### config.mk
export PLATFORM = ihp-sg13g2
export DESIGN_NAME = pb_counter_display_flat
export DESIGN_NICKNAME = d
export VERILOG_FILES = /design/src/rtl/pb_display_pkg.sv /design/src/rtl/pb_counter_display_if.sv /design/src/rtl/button_debouncer.sv /design/src/rtl/pb_counter_display.sv /design/src/flat_wrapper.sv
export SDC_FILE = /design/constraint.sdc
export NUM_CORES = 1
export LEC_CHECK = 0
export ABC_AREA = 1
export BUFFER_PORTS_ARGS = -buffer_cell sg13g2_buf_1
export CAP_MARGIN = 20
export CORE_ASPECT_RATIO = 1.2
export CORE_MARGIN = 24
export CORE_UTILIZATION = 50
export CTS_BUF_LIST = sg13g2_buf_16
export CTS_CLUSTER_DIAMETER = 150
export DETAILED_ROUTE_END_ITERATION = 8
export PLACE_DENSITY = 0.79
export SYNTH_ARGS = -nofsm -noshare
export SYNTH_HDL_FRONTEND = slang
export SYNTH_SLANG_ARGS = --single-unit
export TNS_END_PERCENT = 1
### constraint.sdc
create_clock -name clk -period 2.5 [get_ports clk]
set_clock_uncertainty 0.2 [all_clocks]
set_input_delay 0.25 -clock clk [delete_from_list [all_inputs] [get_ports clk]]
set_output_delay 0.25 -clock clk [all_outputs]
set_load 0.05 [all_outputs]
### src/rtl/pb_display_pkg.sv
// Shared constants and helpers for the push-button counter/display block:
// active-low seven-segment patterns (bit 0 = a .. bit 6 = g), counter sizing and MAX.
package pb_display_pkg;

  localparam logic [6:0] SEG_0     = 7'b1000000;
  localparam logic [6:0] SEG_1     = 7'b1111001;
  localparam logic [6:0] SEG_2     = 7'b0100100;
  localparam logic [6:0] SEG_3     = 7'b0110000;
  localparam logic [6:0] SEG_4     = 7'b0011001;
  localparam logic [6:0] SEG_5     = 7'b0010010;
  localparam logic [6:0] SEG_6     = 7'b0000010;
  localparam logic [6:0] SEG_7     = 7'b1111000;
  localparam logic [6:0] SEG_8     = 7'b0000000;
  localparam logic [6:0] SEG_9     = 7'b0010000;
  localparam logic [6:0] SEG_A     = 7'b0001000;
  localparam logic [6:0] SEG_B     = 7'b0000011;
  localparam logic [6:0] SEG_C     = 7'b1000110;
  localparam logic [6:0] SEG_D     = 7'b0100001;
  localparam logic [6:0] SEG_E     = 7'b0000110;
  localparam logic [6:0] SEG_F     = 7'b0001110;
  localparam logic [6:0] SEG_BLANK = 7'b1111111;

  function automatic int count_width(input int digits);
    return 4 * digits;
  endfunction

  // Largest counter value before wrap: 10^digits-1 (BCD) or 16^digits-1 (hex).
  function automatic longint unsigned count_max(input int digits, input bit bcd);
    longint unsigned m;
    m = 1;
    for (int i = 0; i < digits; i++) m = m * (bcd ? 10 : 16);
    return m - 1;
  endfunction

  function automatic logic [6:0] seg_decode(input logic [3:0] nibble);
    case (nibble)
      4'h0: return SEG_0;
      4'h1: return SEG_1;
      4'h2: return SEG_2;
      4'h3: return SEG_3;
      4'h4: return SEG_4;
      4'h5: return SEG_5;
      4'h6: return SEG_6;
      4'h7: return SEG_7;
      4'h8: return SEG_8;
      4'h9: return SEG_9;
      4'hA: return SEG_A;
      4'hB: return SEG_B;
      4'hC: return SEG_C;
      4'hD: return SEG_D;
      4'hE: return SEG_E;
      default: return SEG_F;
    endcase
  endfunction

endpackage

### src/rtl/pb_counter_display_if.sv
// Multiplexed seven-segment display pins: segments, decimal point, digit enables (all active-low).
interface pb_counter_display_if #(parameter int DIGITS = 4);
  logic [6:0]        seven_segment;
  logic              dp;
  logic [DIGITS-1:0] an;

  modport master (output seven_segment, output dp, output an);
  modport slave  (input  seven_segment, input  dp, input  an);
endinterface

### src/rtl/button_debouncer.sv
// 2-flop synchroniser plus stable-sample debouncer; emits a one-cycle pulse when the
// accepted level flips 0->1.
module button_debouncer #(
  parameter int DEBOUNCE_CYCLES = 500000
) (
  input  logic clk,
  input  logic rst,
  input  logic raw,
  output logic pulse
);

  localparam int CNT_W = $clog2(DEBOUNCE_CYCLES);

  logic             sync1_reg;
  logic             sync2_reg;
  logic             level_reg;
  logic             pulse_reg;
  logic [CNT_W-1:0] stable_reg;

  always_ff @(posedge clk or negedge rst) begin
    if (!rst) begin
      sync1_reg  <= 1'b0;
      sync2_reg  <= 1'b0;
      level_reg  <= 1'b0;
      pulse_reg  <= 1'b0;
      stable_reg <= '0;
    end else begin
      sync1_reg <= raw;
      sync2_reg <= sync1_reg;
      pulse_reg <= 1'b0;
      if (sync2_reg == level_reg) begin
        stable_reg <= '0;
      end else if (stable_reg == CNT_W'(DEBOUNCE_CYCLES - 1)) begin
        // This is the DEBOUNCE_CYCLES-th consecutive differing sample.
        stable_reg <= '0;
        level_reg  <= sync2_reg;
        pulse_reg  <= sync2_reg;
      end else begin
        stable_reg <= stable_reg + 1'b1;
      end
    end
  end

  assign pulse = pulse_reg;

endmodule

### src/rtl/pb_counter_display.sv
// Debounced up/down counter with multiplexed seven-segment output.
// Define COUNTER_BCD_EN for decimal digits; otherwise the counter is plain binary (hex display).
module pb_counter_display
  import pb_display_pkg::*;
#(
  parameter int DIGITS          = 4,
  parameter int DEBOUNCE_CYCLES = 500000,
  parameter int SCAN_DIV        = 50000
) (
  input  logic                             clk,
  input  logic                             rst,
  input  logic                             btn_up,
  input  logic                             btn_down,
  input  logic                             clear,
  output logic [count_width(DIGITS)-1:0]   count,
  pb_counter_display_if.master             disp
);

  localparam int CW    = count_width(DIGITS);
  localparam int PRE_W = $clog2(SCAN_DIV);
  localparam int IDX_W = (DIGITS > 1) ? $clog2(DIGITS) : 1;

  logic              up_pulse;
  logic              down_pulse;
  logic              clr_sync1_reg;
  logic              clr_sync2_reg;
  logic [CW-1:0]     count_reg;
  logic [CW-1:0]     count_next;
  logic [CW-1:0]     count_inc;
  logic [CW-1:0]     count_dec;
  logic [PRE_W-1:0]  prescale_reg;
  logic [IDX_W-1:0]  digit_idx_reg;
  logic [DIGITS-1:0] an_reg;
  logic [6:0]        seg_reg;

  button_debouncer #(.DEBOUNCE_CYCLES(DEBOUNCE_CYCLES)) u_deb_up (
    .clk   (clk),
    .rst   (rst),
    .raw   (btn_up),
    .pulse (up_pulse)
  );

  button_debouncer #(.DEBOUNCE_CYCLES(DEBOUNCE_CYCLES)) u_deb_down (
    .clk   (clk),
    .rst   (rst),
    .raw   (btn_down),
    .pulse (down_pulse)
  );

`ifdef COUNTER_BCD_EN
  logic       inc_carry;
  logic       dec_borrow;
  logic [3:0] digit_val;

  // Ripple decimal carry/borrow through the digits; 9..9+1 and 0..0-1 wrap naturally.
  always_comb begin
    count_inc  = '0;
    count_dec  = '0;
    inc_carry  = 1'b1;
    dec_borrow = 1'b1;
    digit_val  = '0;
    for (int i = 0; i < DIGITS; i++) begin
      digit_val = count_reg[4*i +: 4];
      if (!inc_carry)             count_inc[4*i +: 4] = digit_val;
      else if (digit_val == 4'd9) count_inc[4*i +: 4] = 4'd0;
      else begin
        count_inc[4*i +: 4] = digit_val + 4'd1;
        inc_carry           = 1'b0;
      end
      if (!dec_borrow)            count_dec[4*i +: 4] = digit_val;
      else if (digit_val == 4'd0) count_dec[4*i +: 4] = 4'd9;
      else begin
        count_dec[4*i +: 4] = digit_val - 4'd1;
        dec_borrow          = 1'b0;
      end
    end
  end
`else
  assign count_inc = count_reg + CW'(1);
  assign count_dec = count_reg - CW'(1);
`endif

  always_comb begin
    count_next = count_reg;
    if (clr_sync2_reg)                count_next = '0;
    else if (up_pulse && !down_pulse) count_next = count_inc;
    else if (down_pulse && !up_pulse) count_next = count_dec;
  end

  always_ff @(posedge clk or negedge rst) begin
    if (!rst) begin
      clr_sync1_reg <= 1'b0;
      clr_sync2_reg <= 1'b0;
      count_reg     <= '0;
    end else begin
      clr_sync1_reg <= clear;
      clr_sync2_reg <= clr_sync1_reg;
      count_reg     <= count_next;
    end
  end

  // Scan: an/segments follow the digit index one cycle later so they always agree.
  always_ff @(posedge clk or negedge rst) begin
    if (!rst) begin
      prescale_reg  <= '0;
      digit_idx_reg <= '0;
      an_reg        <= {{(DIGITS-1){1'b1}}, 1'b0};
      seg_reg       <= SEG_0;
    end else begin
      if (prescale_reg == PRE_W'(SCAN_DIV - 1)) begin
        prescale_reg  <= '0;
        digit_idx_reg <= (digit_idx_reg == IDX_W'(DIGITS - 1)) ? '0 : digit_idx_reg + 1'b1;
      end else begin
        prescale_reg <= prescale_reg + 1'b1;
      end
      an_reg  <= ~(DIGITS'(1) << digit_idx_reg);
      seg_reg <= seg_decode(count_reg[{digit_idx_reg, 2'b00} +: 4]);
    end
  end

  assign count              = count_reg;
  assign disp.an            = an_reg;
  assign disp.seven_segment = seg_reg;
  assign disp.dp            = 1'b1;

endmodule
### src/flat_wrapper.sv
// flat-port wrapper written by rule: the top's interface ports become plain ports
module pb_counter_display_flat import pb_display_pkg::*;
#(
  parameter int DIGITS          = 4,
  parameter int DEBOUNCE_CYCLES = 500000,
  parameter int SCAN_DIV        = 50000
)
  (clk, rst, btn_up, btn_down, clear, count, disp_seven_segment, disp_dp, disp_an);
  pb_counter_display_if #(.DIGITS(DIGITS)) disp_i ();
  input  logic clk;
  input  logic rst;
  input  logic btn_up;
  input  logic btn_down;
  input  logic clear;
  output logic [count_width(DIGITS)-1:0] count;
  output wire logic [$bits(disp_i.seven_segment)-1:0] disp_seven_segment;
  output wire logic [$bits(disp_i.dp)-1:0] disp_dp;
  output wire logic [$bits(disp_i.an)-1:0] disp_an;
  assign disp_seven_segment = disp_i.seven_segment;
  assign disp_dp = disp_i.dp;
  assign disp_an = disp_i.an;
  pb_counter_display #(.DIGITS(DIGITS), .DEBOUNCE_CYCLES(DEBOUNCE_CYCLES), .SCAN_DIV(SCAN_DIV)) u_core (.clk(clk), .rst(rst), .btn_up(btn_up), .btn_down(btn_down), .clear(clear), .count(count), .disp(disp_i));
endmodule
-- Word level (Yosys, flattened, before mapping)
Memory sizes are Yosys's and may differ from the RTL's. A register that Yosys moved wholly into a read port is not among the register bits.
Index checks and enable logic that the tools add are counted.
- logic and storage cells: 55
- bits in read-only memories: 112
- bits of input ports: 5
- register bits after elaboration: 86
- memories: 1
- output and inout port bits: 28
- memories (name ; depth ; bits a word ; rd ports ; clocked after memory_dff ; wr ports ; line ; source):
    (no name shown) ; 16 ; 7 ; 1 ; 1 ; 0 ; pb_display_pkg.sv:36 ; case (nibble)
- muxes and demuxes: 13
- reductions and logical operators: 8
- $add $sub $neg: 6
- equal/unequal tests: 6
- shifts and indexed selects: 2
- bitwise operators: 3
- operators with widths (cell ; count):
    2-to-1 mux 19 bit ; 4
    2-to-1 mux 16 bit ; 4
    adder 19 x 1 -> 19 bit, second input constant ; 2
    equality test 19 bit, second input constant ; 2
    adder 16 x 1 -> 16 bit, second input constant ; 2
    equality test 16 bit, second input constant ; 1
    indexed part select 16 x 5 -> 4 bit ; 1
    subtractor 16 x 1 -> 16 bit, second input constant ; 1
    2-to-1 mux 1 bit ; 4
    NOT 4 bit ; 1
    AND reduction 2 bit ; 2
    left shift 1 x 2 -> 4 bit, first input constant ; 1
    zero test 1 bit ; 3
    nonzero test 3 bit ; 1
    adder 2 x 1 -> 2 bit, second input constant ; 1
    equality test 1 bit ; 2
    equality test 2 bit, second input constant ; 1
    logical AND 1 bit ; 2
    2-to-1 mux 2 bit ; 1
    NOT 1 bit ; 2

-- Longest topological paths before layout
Gate-level depths: netlist of the first run.
- depth in word-level cells: 5
- depth in mapped cells: 27

-- Hierarchy
From an unflattened synthesis of the first run, not the netlist that was laid out.
- cell total of the unflattened synthesis: 551
- area, all modules: 8402.2 sq um
- modules (own cells, without submodules) (module ; seq. area each (sq um) ; instances ; area an instance (sq um) ; cells each):
    pb_counter_display ; 2302.5 ; 1 ; 4722.6 ; 333
    button_debouncer ; 1126.7 ; 2 ; 1839.8 ; 109

-- Worst setup path before layout of the first run
No wires, ideal clock.
- path kind: flip-flop to flip-flop
- start point: register u_core.u_deb_down.stable_reg[0]
- end point: register u_core.u_deb_down.stable_reg[18]
- library setup time: 0.122 ns
- setup slack: 0.582 ns
- clock period less this slack: 1.918 ns
- arrival time: 1.596 ns
- data required time: 2.178 ns
- path buffers: 0
- cell stages (with the launch flop): 28
- cell sequence: dfrbpq_1 -> nand2_2 -> inv_4 -> nand2_2 -> inv_4 -> nand2_2 -> inv_4 -> nand2_2 -> inv_4 -> nand2_2 -> inv_4 -> nand2_2 -> nor2_2 -> nand2_2 -> inv_4 -> nand2_2 -> inv_4 -> nand2_2 -> nor2b_2 -> nand2_2 -> inv_4 -> nand2_2 -> nor2_2 -> nand2_2 -> nor2b_2 -> and2_2 -> xnor2_1 -> nor2_1
- longest elaborated chain between the ends: 3
- elaborated cells between the ends (all ways): 4
- ends and longest elaborated chain (what ; line ; source):
    from (decl) ; button_debouncer.sv:18 ; logic [CNT_W-1:0] stable_reg;
    from (signal assigned) ; button_debouncer.sv:39 ; stable_reg <= stable_reg + 1'b1;
    adder 19 x 1 -> 19 bit / equality test 19 bit (equally long branches) ; button_debouncer.sv:39, button_debouncer.sv:33 ;
    2-to-1 mux 19 bit * ; button_debouncer.sv:33 ; end else if (stable_reg == CNT_W'(DEBOUNCE_CYCLES - 1)) begin
    2-to-1 mux 19 bit * ; button_debouncer.sv:31 ; if (sync2_reg == level_reg) begin
Every way passes the cells marked *; elsewhere a longest branch is shown, timed or not.
A chain may end at the register's enable or synchronous reset.

-- Worst setup path in the final report of the first run
- start point: register u_core.u_deb_up.pulse_reg (netlist: u_core.u_deb_up.pulse)
- end point: register u_core.count_reg[15] (netlist: u_core.count[15])
- longest elaborated chain between the ends: 3
- elaborated cells between the ends (all ways): 6
- ends and longest elaborated chain (what ; line ; source):
    from (decl) ; button_debouncer.sv:17 ; logic pulse_reg;
    from (signal assigned) ; button_debouncer.sv:37 ; pulse_reg <= sync2_reg;
    logical AND 1 bit / zero test 1 bit (equally long branches) ; pb_counter_display.sv:86, pb_counter_display.sv:87 ;
    2-to-1 mux 16 bit / logical AND 1 bit (equally long branches) ; pb_counter_display.sv:86, pb_counter_display.sv:87 ;
    2-to-1 mux 16 bit / nonzero test 3 bit (equally long branches) ; - ;
    to (signal assigned) ; pb_counter_display.sv:98 ; count_reg <= count_next;
    to (decl) ; pb_counter_display.sv:27 ; logic [CW-1:0] count_reg;
Several ways; a longest one is shown, not always the timed one.

==> results.ini, run 1 <==
[run_status]
outcome = complete, but fails checks
violations = hold timing, fanout limit

[synthesis]
ys_seq_elements = 93
yosysMostFrequentCell = dfrbpq_1
synth_top_cell_area_share = 0.544
ys.flop_type = dfrbpq_1
syn_nets = 544
synth_area_um2 = 8380
synth_area_leaders = dfrbpq_1 (54%), nor2_1 (7.6%), nor3_1 (4.7%), inv_1 (4.5%), nand2_1 (4.4%)
syn_avg_cell_area_um2 = 15.5
seq_area_frac_synth = 0.544
syn_inst = 539
synth.distinct_cells = 29
ys_warn_count = 1
synth_top_area_cell = dfrbpq_1
ys_top_cells_by_count = dfrbpq_1 (93), nor2_1 (88), inv_1 (69)

[worst_hold_path]
hold_path.class = flop to flop
whs_path_depth = 0
hold-path-endpoint = u_core.clr_sync2_reg
hold_start = u_core.clr_sync1_reg

[sta]
slew-limit-headroom = 0.904
setup_violations = 0
drv_fanout = 1
tns_ps = 0
hold_violations = 1
slew_violations = 0
tightest_slew_ps = 242
period_needed_ps = 2240
fmax_mhz = 447
hold_ws_ps = -1.90
rsz0062_at_grt = false
min_period_over_period = 0.896

[layout]
final_util = 0.594
multi_input_area_um2 = 3180
area_growth_pct = 13.9
n_antenna_cell = 0
nNetsFinal = 612
fin_cells = 608
seq_area_um2 = 4560
fillers = 813
drive_gt1_frac = 0.137
final_cell_area_um2 = 9540

[critical_path]
r2r_cells = 19
worstPathArrival_ps = 2140
crit_path_start = u_core.u_deb_up.pulse
r2r-start = u_core.u_deb_up.pulse
crit_fanout = 6
crit_type = flop to flop
cp_data_required_time_ps = 2400
ff2ff_setup_slack_ps = 260
worstReg2RegEnd = u_core.count[15]
crit_path_end_kind = flop
cp-start-kind = flop

[placed_design]
place_congestion = 0.519
dp_hpwl_mm = 9.62
port_buffers = 31
post_dp_cell_area_um2 = 8670
dp_cells = 583

[pwr]
irDropWorstVdd_uv = 6920
leakage_nw = 470
power_density_nw_per_um2 = 472

[grt]
grt_first_pass_wirelength_mm = 21.8
antenna_found_initial = 0
grt_usage = 0.0580
gr-total-overflow = 0
first_global_vias = 3591
grt_max_degree = 17

[floorplanning]
io_pins = 33
start_util = 0.521
die_w_um = 166
core_area_um2 = 16100
rows = 36
die_y_um = 190
dieArea_um2 = 31500
n_tap_cell = 0

[drt]
wl_per_cell_um = 21.2
first_iter_violations = 187
drc = 0
drt_pass1_iterations = 4
via_per_inst = 5.84
metal2_length_mm = 7.40
wl_metal3_mm = 5.09
drt_wl_total_mm = 12.9
top_layer_used = Metal4
dr_wl_metal4_um = 417
antenna_left = 0
num_vias = 3552

[clocking]
post-cts-setup-buffers = 0
cts_root_buffer = buf_16
cts_buffer_depth = 2
cts_num_sinks = 93
clock_latency_ps = 210
cts_max_level = 4
cts_resized = 0
path_clk_slew_ps = 20
cts_buffers = 17
tritoncts = done

[run]
maxCapViolations = 0

stage by stage:
step	setup slack, ps	power (mW)
2_1_floorplan	582	2.88
3_3_place_gp	436	3.07
3_5_place_dp	331	3.09
4_1_cts	307	4.53
5_1_grt	51.4	4.68
6_report	261	4.50
how the worst max path moves through the flow:
stage / end / slack (ps) / depth (start not counted)
6_report: u_core.count[15] / 260 / 19
5_1_grt: u_core.count[15] / 50 / 19
4_1_cts: u_core.count[14] / 310 / 21
3_5_place_dp: u_core.count[14] / 330 / 21
3_3_place_gp: u_core.count[14] / 440 / 21
2_1_floorplan: u_core.u_deb_down.stable_reg[18] / 580 / 27
report_power, final:
part           total [mW]  internal, mW  switching [mW]
logic               0.793         0.228           0.565
clock network        1.42         0.984           0.438
registers            2.29          2.20          0.0884
layout make-up:
| cell class | count | share of cell area |
|---|---|---|
| sequential | 93 | 0.477 |
| multi-input combinational | 349 | 0.333 |
| clock buffer | 17 | 0.0808 |
| inverter | 86 | 0.0557 |
| timing repair buffer | 59 | 0.0506 |
| clock inverter | 3 | 0.00171 |
| tie | 1 | 0.000761 |
layout by cell type (no fill, tap or decap), types with 2 or more instances in the layout:
cell type      instances
dfrbpq_1              93
nor2_1                88
inv_1                 72
nand2_1               51
buf_1                 49
nor3_1                43
o21ai_1               33
nand2_2               26
a21oi_1               19
nand3_1               17
buf_16                17
xnor2_1               14
nor2_2                 9
inv_4                  9
a22oi_1                8
inv_2                  8
xor2_1                 7
nor2b_1                6
nor2b_2                6
nand4_1                5
nand2b_1               5
dlygate4sd3_1          5
buf_2                  5
and3_1                 3
nor4_1                 3
nand3b_1               2
nor3_2                 2
worst max-delay path, cell delays in order, from the launching register on:
cell,delay (ps)
dfrbpq_1,200
inv_2,40
nor2_2,110
buf_1,180
xnor2_1,200
nand4_1,160
nand2_1,100
nand3_1,90
nand2_1,70
nand3_1,90
nand2_2,60
nand3_1,90
nand2_2,70
nand3_1,80
nand2_1,90
nand3_1,100
nand2_1,50
nand2_1,50
nand3_1,40
nand2_1,50
logic make-up after synthesis:
kind of cell | Yosys count | share of synthesized area
simple gates | 268 | 0.276
buf+inv | 96 | 0.0758
other cells | 1 | 0.000867
flops | 93 | 0.544
xor+xnor | 21 | 0.0364
compound gates | 60 | 0.0667
per-layer routing:
layer,vias up,track usage
Metal5,-,0
Metal4,0,0.000993
Metal3,69,0.0828
Metal2,1561,0.157
Metal1,1922,-
what timing repair did:
| item | CTS | global route |
|---|---|---|
| hold buffers | 5 | 0 |
| endpoints found under the setup margin | 0 | 0 |
| hold endpoints to repair | 5 | 0 |
Note: power is estimated with default switching activity, not from simulation.
==> inputs of run 2 (changes only) <==
--- a/config.mk
+++ b/config.mk
@@ -14,7 +14,7 @@
 export CTS_BUF_LIST = sg13g2_buf_16
 export CTS_CLUSTER_DIAMETER = 150
 export DETAILED_ROUTE_END_ITERATION = 8
-export PLACE_DENSITY = 0.79
+export PLACE_DENSITY = 0.82
 export SYNTH_ARGS = -nofsm -noshare
 export SYNTH_HDL_FRONTEND = slang
 export SYNTH_SLANG_ARGS = --single-unit
==> constraint.sdc (replaced) <==
create_clock -name clk -period 1.9 [get_ports clk]
set_clock_uncertainty 0.2 [all_clocks]
set_input_delay 0.19 -clock clk [delete_from_list [all_inputs] [get_ports clk]]
set_output_delay 0.19 -clock clk [all_outputs]
set_load 0.05 [all_outputs]
==> results.ini, run 2 (synthesized netlist as in run 1, its figures left out) <==
[sta]
min_period_over_period = 1.07  ; was 0.896
fmax_mhz = 490  ; was 447 MHz
worst_slack_ps = -141  ; was 261 ps
slew_violations = 0  ; unchanged
slew-limit-headroom = 0.888  ; was 0.904
setup_violations = 20  ; was 0
hold_violations = 3  ; was 1
period_needed_ps = 2040  ; was 2240 ps
hold_ws_ps = -5.49  ; was -1.90 ps
drv_fanout = 1  ; unchanged
rsz0062_at_grt = true  ; was false
tightest_slew_ps = 280  ; was 242 ps

[drt]
metal2_length_mm = 8.58  ; was 7.40 mm
first_iter_violations = 341  ; was 187
wl_per_cell_um = 22.5  ; was 21.2 µm
drt_pass1_iterations = 5  ; was 4
num_vias = 4224  ; was 3,552
dr_wl_metal4_mm = 1.50  ; was 417 µm
via_per_inst = 6.00  ; was 5.84
antenna_left = 0  ; unchanged
drc = 0  ; unchanged
wl_metal3_mm = 5.77  ; was 5.09 mm
drt_wl_total_mm = 15.8  ; was 12.9 mm

[pwr]
leakage_nw = 430  ; was 470 nW
power_density_nw_per_um2 = 582  ; was 472 nW/µm²
p_int_mw = 4.55  ; was 3.41 mW
swShare = 0.249  ; was 0.242
p_comb_frac = 0.191  ; was 0.176
p_sw_mw = 1.51  ; was 1.09 mW
power_frac_seq = 0.499  ; was 0.508
power_mw = 6.05  ; was 4.50 mW
pwr-share-clk = 0.310  ; was 0.316
irDropWorstVdd_uv = 8020  ; was 6920 µV

[grt]
grt_max_degree = 17  ; unchanged
grt_usage = 0.0683  ; was 0.0580
antenna_found_initial = 0  ; unchanged
gr-total-overflow = 0  ; unchanged
grt_first_pass_wirelength_mm = 25.1  ; was 21.8 mm
first_global_vias = 3984  ; was 3,591

[critical_path]
cp-start-kind = flop  ; unchanged
crit_path_end_kind = flop  ; unchanged
ff2ff_setup_slack_ps = -140  ; was 260 ps
cp_data_required_time_ps = 1800  ; was 2400 ps
crit_fanout = 2  ; was 6
worstPathArrival_ps = 1940  ; was 2140 ps
crit_type = flop to flop  ; unchanged

[floorplanning]
rows = 36  ; unchanged
core_area_um2 = 16100  ; unchanged
start_util = 0.521  ; unchanged
die_y_um = 190  ; unchanged
n_tap_cell = 0  ; unchanged
die_w_um = 166  ; unchanged
io_pins = 33  ; unchanged
dieArea_um2 = 31500  ; unchanged

[layout]
nNetsFinal = 708  ; was 612
seq_area_um2 = 4570  ; was 4560 µm²
area_growth_pct = 24.2  ; was 13.9%
final_cell_area_um2 = 10400  ; was 9540 µm²
n_antenna_cell = 0  ; unchanged
drive_gt1_frac = 0.182  ; was 0.137
multi_input_area_um2 = 3290  ; was 3180 µm²
fillers = 744  ; was 813
final_cell_mix = buf_1 (133), dfrbpq_1 (88), nor2_1 (80)  ; was dfrbpq_1 (93), nor2_1 (88), inv_1 (72)
fin_cells = 704  ; was 608
final_common_cell = buf_1  ; was dfrbpq_1

[clocking]
tritoncts = done  ; unchanged
cts_buffers = 17  ; unchanged
cts_buffer_depth = 2  ; unchanged
clock_latency_ps = 220  ; was 210 ps
path_clk_slew_ps = 30  ; was 20 ps
cts_root_buffer = buf_16  ; unchanged
cts_max_level = 4  ; unchanged
cts_num_sinks = 93  ; unchanged

[placed_design]
dp_cells = 610  ; was 583
place_congestion = 0.526  ; was 0.519
port_buffers = 31  ; unchanged
dp_hpwl_mm = 10.1  ; was 9.62 mm
post-place-ws_ps = -105  ; was 331 ps
post_dp_cell_area_um2 = 8870  ; was 8670 µm²

[run]
maxCapViolations = 0  ; unchanged

[run_status]
violations = hold timing, fanout limit, setup timing  ; was hold timing, fanout limit
outcome = complete, but fails checks  ; unchanged

[worst_hold_path]
hold_path.class = flop to flop  ; unchanged

## run 2: changes by cell type in the layout (fill, tap and decap cells not counted), moves of 8 or more
cell and change:
buf_1 +84, buf_2 +12, nand2_1 -8, nand2_2 +8, nor2_1 -8, nor2_2 +8
## run 2: power by group through the flow
stage	sequential [mW]	clock [mW]	combinational, mW
after CTS	3.01	1.88	1.12
after global routing	3.03	1.98	1.27
after detailed placement	3.03	0	1.09
after global placement	3.03	0	1.06
final	3.02	1.88	1.16
after floorplan	3.26	0	0.532
## run 2: timing repair
action                                  4_1_cts  5_1_grt
pin swaps                                     7       11
setup buffers                                74        5
endpoints found under the setup margin        9       30
resized for setup                             7       40
hold endpoints to repair                      3        0
hold buffers                                  3        0
## run 2: path summary, 6_finish.rpt
check,from,to,cells past startpoint
min,u_core.clr_sync1_reg,u_core.clr_sync2_reg,0
max reg2reg,u_core.u_deb_down.stable_reg[0],u_core.u_deb_down.stable_reg[18],27
max,u_core.u_deb_down.stable_reg[0],u_core.u_deb_down.stable_reg[18],27
min reg2reg,u_core.clr_sync1_reg,u_core.clr_sync2_reg,0
max in group asynchronous,rst,u_core.u_deb_down.stable_reg[3],3
min in group asynchronous,rst,u_core.u_deb_up.stable_reg[14],1
## run 2: critical path, stage by stage (launching register included)
cell and delay, ps:
dfrbpq_2 200, nand2_2 80, inv_4 40, nand2_2 60
inv_4 40, nand2_2 50, inv_4 30, nand2_2 60
inv_4 40, nand2_2 60, inv_4 30, nand2_2 50
nor2_2 80, nand2_2 70, inv_4 30, nand2_2 50
inv_4 30, nand2_2 50, nor2b_2 70, nand2_2 70
inv_4 30, nand2_2 50, nor2_2 70, nand2_2 70
nor2b_2 60, and2_2 110, xnor2_1 90, nor2_1 40
## run 2: layer usage
metal,up-vias,track usage,share of wire
Metal3,220,0.0877,0.36
Metal1,2119,-,-
Metal2,1883,0.191,0.54
Metal5,-,0,0.000063
Metal4,2,0.00766,0.095
## run 2: cell type report
class	instances	share of cell area
sequential	93	0.439
multi-input combinational	349	0.317
clock buffer	17	0.0741
tie	1	0.000698
inverter	86	0.0513
clock inverter	3	0.00157
timing repair buffer	155	0.117
## run 2: per-stage QoR
stage	TNS [ps]	util
3_5_place_dp	-262	0.552
4_1_cts	-476	0.639
5_1_grt	-4810	0.647
2_1_floorplan	-18.2	-
3_3_place_gp	0	0.552
6_report	-1370	0.647
==> inputs of run 3 (changes only) <==
--- a/config.mk
+++ b/config.mk
@@ -5,7 +5,6 @@
 export SDC_FILE = /design/constraint.sdc
 export NUM_CORES = 1
 export LEC_CHECK = 0
-export ABC_AREA = 1
 export BUFFER_PORTS_ARGS = -buffer_cell sg13g2_buf_1
 export CAP_MARGIN = 20
 export CORE_ASPECT_RATIO = 1.2
==> results.ini, run 3 <==
[run_status]
outcome = complete, but fails checks  ; unchanged
violations = fanout limit  ; was hold timing, fanout limit, setup timing

[grt]
grt_util_metal2 = 0.153  ; was 0.191
grt_usage = 0.0575  ; was 0.0683
first_global_vias = 3468  ; was 3,984
grt_first_pass_wirelength_mm = 21.5  ; was 25.1 mm
use_metal3 = 0.0813  ; was 0.0877
gr-total-overflow = 0  ; unchanged
grt_use_metal4 = 0.00449  ; was 0.00766
busiest_layer = Metal2  ; unchanged
grt_max_degree = 17  ; unchanged
antenna_found_initial = 0  ; unchanged

[sta]
min_period_over_period = 0.792  ; was 1.07
fmax_mhz = 664  ; was 490 MHz
worst_slack_ps = 395  ; was -141 ps
period_needed_ps = 1500  ; was 2040 ps
hold_ws_ps = 92.8  ; was -5.49 ps
tns_ps = 0  ; was -1370 ps
slew-limit-headroom = 0.872  ; was 0.888
slew_violations = 0  ; unchanged
drv_fanout = 1  ; unchanged
tightest_slew_ps = 322  ; was 280 ps
hold_violations = 0  ; was 3
rsz0062_at_grt = false  ; was true
setup_violations = 0  ; was 20

[placed_design]
post_dp_cell_area_um2 = 8810  ; was 8870 µm²
port_buffers = 31  ; unchanged
post-place-ws_ps = 399  ; was -105 ps
place_congestion = 0.544  ; was 0.526
dp_hpwl_mm = 9.89  ; was 10.1 mm

[pwr]
leakage_nw = 500  ; was 430 nW
power_density_nw_per_um2 = 474  ; was 582 nW/µm²
irDropWorstVdd_uv = 6430  ; was 8020 µV

[synthesis]
synthMuxAreaShare = 0.0303  ; was 0
syn_avg_cell_area_um2 = 17.4  ; was 15.5 µm²
syn_inst = 495  ; was 539
synth.distinct_cells = 31  ; was 29
synth-compound-area-share = 0.0378  ; was 0.0667
synth_area_um2 = 8630  ; was 8380 µm²
ys_seq_elements = 93  ; unchanged
synth_area_leaders = dfrbpq_1 (53%), xnor2_1 (6.1%), nor2_1 (6.0%), xor2_1 (4.4%), nand2_1 (3.2%)  ; was dfrbpq_1 (54%), nor2_1 (7.6%), nor3_1 (4.7%), inv_1 (4.5%), nand2_1 (4.4%)
synth_top_area_cell = dfrbpq_1  ; unchanged
synth_comb_area_leader = simple AND/OR/NAND/NOR gates  ; unchanged
ys_warn_count = 1  ; unchanged
synth_xor_area_frac = 0.104  ; was 0.0364
syn_nets = 500  ; was 544
yosysMostFrequentCell = dfrbpq_1  ; unchanged
seq_area_frac_synth = 0.528  ; was 0.544
synth_top_cell_area_share = 0.528  ; was 0.544
synthSimpleGateAreaFrac = 0.249  ; was 0.276
ys.flop_type = dfrbpq_1  ; unchanged
ys_top_cells_by_count = dfrbpq_1 (93), nor2_1 (71), nand2_1 (38)  ; was dfrbpq_1 (93), nor2_1 (88), inv_1 (69)

[layout]
final_util = 0.580  ; was 0.647
area_growth_pct = 12.2  ; was 24.2%
final_cell_mix = dfrbpq_1 (93), nor2_1 (71), buf_1 (63)  ; was buf_1 (133), dfrbpq_1 (88), nor2_1 (80)
final_common_cell = dfrbpq_1  ; was buf_1
final_cell_area_um2 = 9690  ; was 10,400 µm²
n_antenna_cell = 0  ; unchanged
nNetsFinal = 558  ; was 708
drive_gt1_frac = 0.0433  ; was 0.182
fillers = 848  ; was 744

[critical_path]
crit_fanout = 8  ; was 2
worstPathArrival_ps = 1390  ; was 1940 ps
worstReg2RegEnd = u_core.disp.seven_segment[3]  ; was u_core.u_deb_down.stable_reg[18]
cp_data_required_time_ps = 1780  ; was 1800 ps
crit_path_end_kind = flop  ; unchanged
path_common_cell = buf_1  ; was nand2_2
cp-start-kind = flop  ; unchanged
r2r_cells = 6  ; was 27
crit_type = flop to flop  ; unchanged
slowest_delay_ps = 310  ; was 200 ps
ff2ff_setup_slack_ps = 400  ; was -140 ps
cpMaxStageDelayCell = dfrbpq_1  ; was dfrbpq_2
crit_chain = buf_1 -> mux4_1 -> buf_1 -> xor2_1 -> nand2_1 -> nand3_1
r2r-start = u_core.digit_idx_reg[1]  ; was u_core.u_deb_down.stable_reg[0]

[clocking]
cts_buffer_depth = 2  ; unchanged
tritoncts = done  ; unchanged
cts_buffers = 17  ; unchanged
path_clk_slew_ps = 20  ; was 30 ps
hold_buffers = 6  ; was 3
clock_latency_ps = 210  ; was 220 ps
post-cts-setup-buffers = 0  ; was 74
cts_resized = 0  ; was 7
cts_num_sinks = 93  ; unchanged
cts_root_buffer = buf_16  ; unchanged
cts_max_level = 4  ; unchanged

[run]
maxCapViolations = 0  ; unchanged

[floorplanning]
die_y_um = 192  ; was 190 µm
dieArea_um2 = 32200  ; was 31,500 µm²
start_util = 0.517  ; was 0.521
die_w_um = 168  ; was 166 µm
rows = 37  ; was 36
core_area_um2 = 16700  ; was 16,100 µm²
io_pins = 33  ; unchanged
n_tap_cell = 0  ; unchanged

[drt]
via_per_inst = 6.37  ; was 6.00
first_iter_violations = 289  ; was 341
num_vias = 3527  ; was 4,224
drt_pass1_iterations = 4  ; was 5
drt_wl_total_mm = 13.2  ; was 15.8 mm
drc = 0  ; unchanged
antenna_left = 0  ; unchanged
wl_per_cell_um = 23.9  ; was 22.5 µm

[worst_hold_path]
hold_path.class = input port to asynchronous set/reset pin  ; was flop to flop

## run 3: changes by cell type after synthesis, sizes merged, moves of 10 or more
cell   delta
xor2     +19
nor2     -25
xnor2    +22
and2     +13
nor4     +10
nor3     -31
a21oi    -11
o21ai    -20
inv      -63
buf      +22
nand2    -39
## run 3: through the flow
| step | power [mW] | std cells |
|---|---|---|
| floorplan | 2.71 | 495 |
| CTS | 4.63 | 554 |
| finish | 4.60 | 554 |
| global placement | 2.74 | 528 |
| global route | 4.70 | 554 |
| detailed placement | 2.75 | 528 |
## run 3: critical path: cells and delay by family (launching register included)
kind / cells / cell delay, ps
and+or+nand+nor: 2 / 130
DFF: 1 / 310
buffers and inverters: 2 / 330
muxes: 1 / 270
xor gates and xnor gates: 1 / 130
## run 3: worst max path at each step
stage,startpoint,endpoint,slack (ps),depth (start not counted)
2_1_floorplan,u_core.count[0],u_core.count[15],400,6
3_3_place_gp,u_core.digit_idx_reg[1],u_core.disp.seven_segment[3],450,6
3_5_place_dp,u_core.digit_idx_reg[1],u_core.disp.seven_segment[3],400,6
4_1_cts,u_core.digit_idx_reg[1],u_core.disp.seven_segment[3],400,6
5_1_grt,u_core.u_deb_down.stable_reg[0],u_core.u_deb_down.stable_reg[18],300,5
6_report,u_core.digit_idx_reg[1],u_core.disp.seven_segment[3],400,6
## run 3: metal layers
layer   wire, µm  part of all wire  vias to the layer above
Metal5         0                 0                        -
Metal4       642             0.048                        0
Metal3      5400              0.41                      117
Metal2      7200              0.54                     1567
Metal1         -                 -                     1843
## run 3: logic make-up after synthesis
| logic type | count (synthesis) |
|---|---|
| compound gates | 33 |
| flops | 93 |
| mux | 10 |
| buf+inv | 55 |
| xor+xnor | 62 |
| other cells | 1 |
| simple gates | 241 |
## run 3: final cells by class
type                            count  area, µm²  area share
Multi-Input combinational cell    346       3640       0.376
Clock buffer                       17        771      0.0796
Sequential cell                    93       4560       0.470
Tie cell                            1       7.26    0.000749
Timing Repair Buffer               71        573      0.0592
Clock inverter                      3       16.3     0.00169
Inverter                           23        125      0.0129
## run 3: power breakdown
part | total (mW) | switching (mW) | internal (mW)
combinational | 0.0676 | 0.0452 | 0.0223
sequential | 2.67 | 0.0102 | 2.66
clock | 1.86 | 0.567 | 1.29
